===== src/rtl/reverse_pkg.sv =====
// reverse_pkg: shared defaults, slot state type and round-robin index helper
package reverse_pkg;
  localparam int DATA_WIDTH_DEF = 32;
  typedef enum logic {EMPTY, FULL} rb_state_t;
  function automatic int rr_next(input int ptr, input int idx, input int n);
    return (ptr + idx) % n;
  endfunction
endpackage


===== src/rtl/reversing_bits.sv =====
// reversing_bits: combinational bit-order reversal of one word
module reversing_bits
  import reverse_pkg::*;
#(
  parameter int DATA_WIDTH = DATA_WIDTH_DEF
) (
  input  logic [DATA_WIDTH-1:0] din,
  output logic [DATA_WIDTH-1:0] dout
);
  for (genvar i = 0; i < DATA_WIDTH; i++) begin : g_rev
    assign dout[i] = din[DATA_WIDTH-1-i];
  end
endmodule


===== src/rtl/reversing_bits_arbiter.sv =====
// reversing_bits_arbiter: round-robin sharing of one bit reverser with a single-entry tagged output slot
module reversing_bits_arbiter
  import reverse_pkg::*;
#(
  parameter int DATA_WIDTH = DATA_WIDTH_DEF,
  parameter int NUM_REQ = 4,
  localparam int ID_W = $clog2(NUM_REQ)
) (
  input  logic                          clk,
  input  logic                          reset,
  input  logic [NUM_REQ-1:0]            req_valid,
  input  logic [NUM_REQ*DATA_WIDTH-1:0] req_data,
  output logic [NUM_REQ-1:0]            req_ready,
  output logic                          out_valid,
  input  logic                          out_ready,
  output logic [DATA_WIDTH-1:0]         out_data,
  output logic [ID_W-1:0]               out_id
);
  rb_state_t state;
  logic [ID_W-1:0] rr_ptr, gnt_id, idx;
  logic found, slot_free, xfer;
  logic [DATA_WIDTH-1:0] din, dout;
  // scan upward from rr_ptr with wrap; the first valid requester wins
  always_comb begin
    found = 1'b0;
    gnt_id = '0;
    idx = '0;
    for (int k = 0; k < NUM_REQ; k++) begin
      idx = ID_W'(rr_next(int'(rr_ptr), k, NUM_REQ));
      if (!found && req_valid[idx]) begin
        found = 1'b1;
        gnt_id = idx;
      end
    end
  end
  assign slot_free = (state == EMPTY) || (out_valid && out_ready);
  assign xfer = slot_free && found;
  assign req_ready = xfer ? NUM_REQ'(1) << gnt_id : '0;
  assign din = req_data[int'(gnt_id)*DATA_WIDTH +: DATA_WIDTH];
  reversing_bits #(.DATA_WIDTH(DATA_WIDTH)) u_rev (
    .din (din),
    .dout(dout)
  );
  // slot FSM: load on transfer (also while draining), empty on a bare drain
  always_ff @(posedge clk) begin
    if (reset) begin
      state <= EMPTY;
      out_valid <= 1'b0;
      out_data <= '0;
      out_id <= '0;
      rr_ptr <= '0;
    end else if (xfer) begin
      state <= FULL;
      out_valid <= 1'b1;
      out_data <= dout;
      out_id <= gnt_id;
      rr_ptr <= ID_W'(rr_next(int'(gnt_id), 1, NUM_REQ));
    end else if (out_valid && out_ready) begin
      state <= EMPTY;
      out_valid <= 1'b0;
    end
  end
endmodule

===== config.mk =====
export PLATFORM = asap7
export DESIGN_NAME = reversing_bits_arbiter
export DESIGN_NICKNAME = d
export VERILOG_FILES = /design/src/rtl/reverse_pkg.sv /design/src/rtl/reversing_bits.sv /design/src/rtl/reversing_bits_arbiter.sv
export SDC_FILE = /design/constraint.sdc
export NUM_CORES = 1
export LEC_CHECK = 0
export BUFFER_PORTS_ARGS = -buffer_cell BUFx2_ASAP7_75t_R
export CAP_MARGIN = 20
export CORE_UTILIZATION = 40
export CORNER = WC
export CTS_BUF_LIST = BUFx8_ASAP7_75t_R BUFx16f_ASAP7_75t_R
export CTS_CLUSTER_DIAMETER = 10
export DETAILED_ROUTE_END_ITERATION = 7
export PLACE_DENSITY = 0.73
export SLEW_MARGIN = 0
export SYNTH_ARGS = -nofsm -noshare
export SYNTH_HDL_FRONTEND = slang
export SYNTH_SLANG_ARGS = --single-unit

===== constraint.sdc =====
# times in ps, capacitances in fF
create_clock -name clk -period 580 [get_ports clk]
set_input_delay 29 -clock clk [delete_from_list [all_inputs] [get_ports clk]]
set_output_delay 29 -clock clk [all_outputs]
set_load 0.5 [all_outputs]

==> impl_metrics.csv, run 1 <==
group,metric,value,unit
outcome,status,"complete, no violations",
min_path,hp-class,"in -> reg",
cells_and_area,multi_input_area,24.74,um^2
grt,grt-ovfl-total,0,
placed_design,io_buffers,173,
floorplan,dieArea,142.9,um^2
synth,ys_types,25,
setup_path,startpoint_type,"register",
grt,use_m2,19.76,%
grt,grt_util_m4,2.732,%
setup_path,critical_path_class,"reg -> out",
sta,slew_viol_final,0,
synth,syn_inst,341,
sta,period_share,92.74,%
setup_path,cp_num_buf_inv,3,
floorplan,placementRows,36,
routing,avgRoutedWirePerCell,1.993,um
setup_path,cp_top_family,"compound AO/OA/AOI/OAI gates",
clock_tree,cts.htree.levels,2,
power,leakagePower,0.6618,uW
setup_path,max_stage_delay,95,ps
sta,setup_viol_count_final,0,
routing,routed_wl,1160,um
synth,synthTopCellsByArea,"DFFHQNx1 27%, AND2x2 12%, OA21x2 8.5%",
synth,synth_top_area_share,27.22,%
grt,gr-usage-all-layers,9.615,%
synth,synthTopCellsByCount,"54 x AND2x2, 40 x INVx1, 38 x AO21x1",
floorplan,core-area,96.05,um^2
synth,synth_area,39.64,um^2
clock_tree,cts_tree,"built",
sta,layout_min_cycle_time,537.9,ps
floorplan,start_util,41.27,%
clock_tree,cts.path.max_buffers,2,
setup_path,worstPathCellList,"INVx1, OA211x2, OAI21x1, BUFx3, AND3x1, BUFx2",
synth,yosysSeqAreaShare,27.22,%
grt,grt_max_degree,26,
sta,finalHoldViolCount,0,
placed_design,dp_hpwl,923.9,um
routing,first_pass_iters,3,
placed_design,routabilityCongestion,0.5536,
setup_path,slowest_stage,"DFFHQNx1",
sta,fmax,1.859,GHz
synth,yosys.area.top_type,"DFFHQNx1",
synth,synth_nets,476,
synth,synth.most_common_cell,"AND2x2",
clock_tree,root_buffer,"BUFx8",
routing,drc,0,
synth,yosys_most_used_dff,"DFFHQNx1",
sta,rsz0062_at_grt,"false",
min_path,min_path_cells,3,
setup_path,critical_path_required,551,ps
cells_and_area,drive_gt1_share,63.14,%
floorplan,die_height,11.96,um
routing,drt_iter0_drc,116,
synth,yosys_warnings,1,
setup_path,critPathMaxFanout,20,
synth,avgSynthCellArea,0.1163,um^2
routing,antenna_left,0,
setup_path,arrival,509,ps
cells_and_area,antenna_cells,0,
clock_tree,clkSlewWorstSetupHoldPaths,23,ps
setup_path,cp_num_cells,6,
cells_and_area,regArea,10.79,um^2
sta,relSlewSlack,25.27,%
setup_path,crit_path_end_kind,"output port",
sta,finalSetupTns,0,ps
cells_and_area,fillCellCount,574,
synth,synthArstFlopShare,0,%
clock_tree,cts.sinks,37,
clock_tree,cts_resized,0,
cells_and_area,area_growth,37.96,%
setup_path,rr_worst_depth,8,
clock_tree,clkLatencyLatePin,67,ps
job,maxCapViolCount,0,
grt,gr-usage-m3,19.25,%
sta,worst_clock_skew,3.209,ps
clock_tree,cts_buffers,5,
grt,grt_pass1_vias,3922,
routing,viasPerCell,6.605,
cells_and_area,utilization,56.94,%
routing,vias,3844,
sta,worst_pin_slew,239.1,ps
grt,grt-busiest-layer,"M2",
grt,grt_pass1_wl,1757,um
power,power_density,4359,nW/um^2
synth,ys_ff_latch,37,
cells_and_area,nets,644,
floorplan,ios,174,
floorplan,fp.dieW,11.96,um
power,peakVddDrop,1.585,mV
## report_power, final
part / total [uW] / switching, uW / leakage (uW) / internal (uW)
Sequential: 79.1 / 4.57 / 0.104 / 74.5
Combinational: 107 / 45.4 / 0.534 / 60.6
Clock: 52.7 / 20.4 / 0.0238 / 32.3
Total: 238 / 70.3 / 0.662 / 167
## cells in the final DEF, fill, tap and decap left out, types with 5 or more instances in the layout
cell      netlist  final
AOI21x1         5      5
BUFx8           0      7
INVx1          40     40
DFFHQNx1       37     37
OA21x2         33     33
AND3x1          6      6
NAND2x1        12     12
AOI211x1        7      7
AO22x1         13     13
AND2x2         54     54
OA211x2        20     20
AO21x1         38     38
AO222x2        10     10
AO32x1          5      5
BUFx2          24    186
NOR2x1         12     12
## layer usage
layer / wire length [um] / up-vias
M6: 0 / 0
M7: 0 / -
M1: - / 1539
M2: 393 / 1898
M5: 125 / 0
M4: 115 / 125
M3: 526 / 282
## flip-flops by register name (all words and copies together) (netlist names)
name	cells
out_data	32
rr_ptr	2
out_valid	1
out_id	2
## final cells by class
| cell class | count | share of cell area, % |
|---|---|---|
| clock buffer | 7 | 2.239 |
| multi-input combinational | 235 | 45.24 |
| tap | 72 | 3.839 |
| timing repair buffer | 190 | 25.65 |
| sequential | 37 | 19.73 |
| clock inverter | 1 | 0.1066 |
| inverter | 40 | 3.199 |
## kinds of logic (layout without fill, tap and decap cells)
logic type / Yosys count / count (layout) / share of synthesized area [%]
xor gates and xnor gates: 1 / 1 / 0.4046
AOI/OAI and AO/OA: 143 / 143 / 41.63
DFF: 37 / 37 / 27.22
buffers and inverters: 69 / 238 / 10.37
and+or+nand+nor: 91 / 91 / 20.38
## final timing paths
kind,from,endpoint,slack [ps]
min,req_data[39],out_data[24]$_SDFFE_PP0P_,7
min reg2reg,out_id[1]$_SDFFE_PP0P_,out_id[1]$_SDFFE_PP0P_,92
max,rr_ptr[1]$_SDFFE_PP0P_,req_ready[0],42
max reg2reg,rr_ptr[0]$_SDFFE_PP0P_,out_data[14]$_SDFFE_PP0P_,71
## what timing repair did
action,in CTS,in global routing
setup buffers,0,4
setup endpoints to repair,0,2
hold endpoints to repair,4,0
hold buffers,4,0
## worst reg2reg max path, stage delays in order (launching register included)
cell      delay (ps)
DFFHQNx1         100
AND2x4            46
AOI211x1          64
OA21x2            69
BUFx2             59
BUFx6f            52
NAND2x1           20
AO32x1            49
AOI211x1          23
## metrics by stage
| step | cells | hold WS [ps] | setup slack (ps) | area [um^2] | total power [uW] |
|---|---|---|---|---|---|
| after detailed placement | 566 | 66.98 | 81.22 | 52.82 | 186.3 |
| after global placement | 566 | 66.16 | 85.49 | 52.82 | 185.5 |
| after floorplan | 341 | 39.72 | 130.1 | 39.64 | 158.0 |
| after CTS | 578 | 5.920 | 13.16 | 54.40 | 238.0 |
| final | 582 | 7.155 | 42.08 | 54.69 | 238.4 |
| after global routing | 582 | 8.325 | 16.90 | 54.69 | 246.6 |
Power figures use the tool's default switching activity.
==> run 2: changes to the inputs <==
- PLACE_DENSITY: 0.73 -> 0.68
- SYNTH_HIERARCHICAL: not set -> 1
- SYNTH_MINIMUM_KEEP_SIZE: not set -> 0
==> run 2 against run 1 <==
  * Count of clock-buffer cells in the layout did not move
  * Via count rose by 8.8%
  * Power rose by 17%
  * Combinational power rose by 34%
  * Synthesized area rose by 39%
  * Die area rose by 32%
  * Cell count rose by 5.2%
  * First-iteration DRC count fell by 65%
  * Worst setup slack improved by 4.7 ps
  * Wire length rose by 16%
  * Synthesized cell count rose by 28%
  * Critical endpoint is now out_data[23]$_SDFFE_PP0P_
  * Largest cell class unchanged
  * Highest routed layer unchanged
==> impl_metrics.csv, run 2 <==
group,metric,value,unit
outcome,status,"complete, no violations",
floorplan,start_util,40.55,%
routing,wl_m2,485,um
grt,grt_pass1_vias,4065,
synth,yosys.area_share.adder,0,%
sta,period_share,91.93,%
cells_and_area,finalNonFillerCells,612,
clock_tree,cts.htree.levels,2,
cells_and_area,layout_common_cells,"181 x BUFx2, 69 x OA211x2, 64 x AND2x2",
synth,synthTopCellsByCount,"69 x OA211x2, 64 x AND2x2, 61 x BUFx2",
synth,yosys_most_used_dff,"DFFHQNx1",
grt,grt_max_degree,45,
clock_tree,clkSlewWorstSetupHoldPaths,24,ps
power,internal_power,195.4,uW
setup_path,critical_path_class,"reg -> reg",
clock_tree,cts_tree,"built",
synth,synth-compound-area-share,43.08,%
synth,yosys_warnings,33,
cells_and_area,area_growth,15.38,%
power,power.total,278.7,uW
synth,avgSynthCellArea,0.1260,um^2
sta,fmax,1.876,GHz
min_path,min_from,"reset",
routing,viasPerCell,6.835,
synth,synth.most_common_cell,"OA211x2",
setup_path,r2r_start,"rr_ptr[0]$_SDFFE_PP0P_",
grt,grt_pass1_wl,2030,um
setup_path,startpoint_type,"register",
floorplan,fp.dieW,13.74,um
clock_tree,cts_buffers,5,
synth,synth_comb_area_leader,"compound AO/OA/AOI/OAI gates",
sta,layout_min_cycle_time,533.2,ps
synth,synthTopCellsByArea,"DFFHQNx1 20%, OA211x2 15%, AO211x2 14%",
routing,first_pass_iters,3,
sta,worst_pin_slew,216.3,ps
synth,synth-simple-area-share,17.15,%
power,switchingPower,82.52,uW
cells_and_area,nets,660,
routing,drt_iter0_drc,41,
setup_path,startpoint,"rr_ptr[0]$_SDFFE_PP0P_",
floorplan,dieArea,188.9,um^2
clock_tree,clkLatencyLatePin,69,ps
placed_design,routabilityCongestion,0.5751,
job,maxCapViolCount,0,
synth,yosys.area.top_type,"DFFHQNx1",
clock_tree,cts_setup_buffers,0,
power,swShare,29.61,%
cells_and_area,fillCellCount,728,
power,power_density,4378,nW/um^2
sta,finalHoldViolCount,0,
placed_design,io_buffers,173,
routing,antenna_left,0,
routing,dr_wl_m4,126,um
routing,routed_wl,1345,um
sta,setup_viol_count_final,0,
cells_and_area,final_common_cell,"BUFx2",
routing,vias,4183,
cells_and_area,reg_top3,"out_data (32), out_id (2), rr_ptr (2)",
clock_tree,cts_resized,0,
floorplan,die_height,13.74,um
floorplan,ios,174,
sta,worst_clock_skew,3.782,ps
synth,synth_top_area_share,19.56,%
power,pwr-share-clk,21.3,%
synth,synth_xor_xnor_area_share,0.2907,%
setup_path,critical_path_required,628,ps
setup_path,arrival,581,ps
routing,avgRoutedWirePerCell,2.198,um
synth,ys_ff_latch,37,
floorplan,placementRows,43,
routing,drc,0,
synth,syn_inst,438,
synth,synth_nets,573,
cells_and_area,drive_gt1_share,81.56,%
floorplan,core-area,136.0,um^2
power,combPwrFrac,51.4,%
clock_tree,root_buffer,"BUFx8",
synth,yosysSeqAreaShare,19.56,%
power,p_seq_share,27.2,%
sta,relSlewSlack,32.42,%
min_path,hp-class,"in -> reg",
synth,ys_types,19,
cells_and_area,top_register,"out_data",
clock_tree,cts.sinks,37,
grt,grt-ovfl-total,0,
cells_and_area,largest_reg_flops,32,
synth,synthArstFlopShare,0,%
sta,hold_ws,3.292,ps
sta,slew_viol_final,0,
grt,gr-usage-all-layers,8.340,%
placed_design,dp_cells,602,
sta,finalSetupTns,0,ps
sta,rsz0062_at_grt,"false",
setup_path,crit_path_end_kind,"register",
placed_design,dp_hpwl,1079,um
routing,m3_length,600,um
cells_and_area,antenna_cells,0,
power,leakagePower,0.7109,uW
setup_path,critPathMaxFanout,44,
synth,synth_area,55.17,um^2
clock_tree,cts.path.max_buffers,2,
power,peakVddDrop,1.308,mV
run 2: power groups by stage:
stage               Sequential (uW)  Combinational [uW]  Clock [uW]
finish                         75.9                 143        59.5
floorplan                      77.5                 143           0
global route                   76.3                 150        61.9
global placement               77.7                 142           0
detailed placement             77.8                 143           0
CTS                            75.9                 144        60.2
run 2: routing by layer:
metal / global-route usage [%] / share of wire [%] / vias up
M6: 0 / 0 / 0
M5: 5.149 / 9.9 / 0
M2: 16.93 / 36 / 2128
M3: 15.90 / 45 / 293
M1: - / - / 1625
M7: 0 / 0 / -
M4: 3.080 / 9.4 / 137
run 2: per-stage QoR:
step                worst slack, ps  util [%]  area, um^2
detailed placement            54.98     45.60       62.04
CTS                           19.42     46.72       63.55
global route                  34.87     46.79       63.66
finish                        46.82     46.79       63.66
global placement              66.17     45.60       62.04
floorplan                     52.06         -       55.17
run 2: critical path, cell delays in order (launching register included):
cell and delay, ps:
DFFHQNx1 99, NAND2x1 24, OA211x2 84, OAI21x1 36, BUFx5 76, AO211x2 65, OA31x2 40, OR2x2 28
OA211x2 39
run 2: worst paths after layout:
check / end / slack (ps) / depth (start not counted)
worst max-delay path: out_data[23]$_SDFFE_PP0P_ / 47 / 8
worst min-delay path: out_id[0]$_SDFFE_PP0P_ / 3 / 3
worst min register to register: out_id[0]$_SDFFE_PP0P_ / 104 / 3
worst max register to register: out_data[23]$_SDFFE_PP0P_ / 47 / 8
run 2: final cells by class:
cell class / count / area (um^2) / share of cell area (%)
Clock inverter: 1 / 0.07290 / 0.1145
Tap cell: 86 / 2.508 / 3.940
Sequential cell: 37 / 10.79 / 16.95
Multi-Input combinational cell: 255 / 33.49 / 52.61
Timing Repair Buffer: 185 / 13.63 / 21.42
Clock buffer: 7 / 1.371 / 2.153
Inverter: 41 / 1.793 / 2.817
run 2: repair_timing:
item / 4_1_cts / 5_1_grt
hold buffers: 1 / 0
endpoints found under the setup margin: 0 / 2
hold endpoints to repair: 2 / 0
run 2: cells by family (layout without fill, tap and decap cells):
group,count (synthesis),count (layout)
xor gates and xnor gates,1,1
buffers and inverters,147,234
DFF,37,37
AOI/OAI and AO/OA,145,146
and+or+nand+nor,108,108
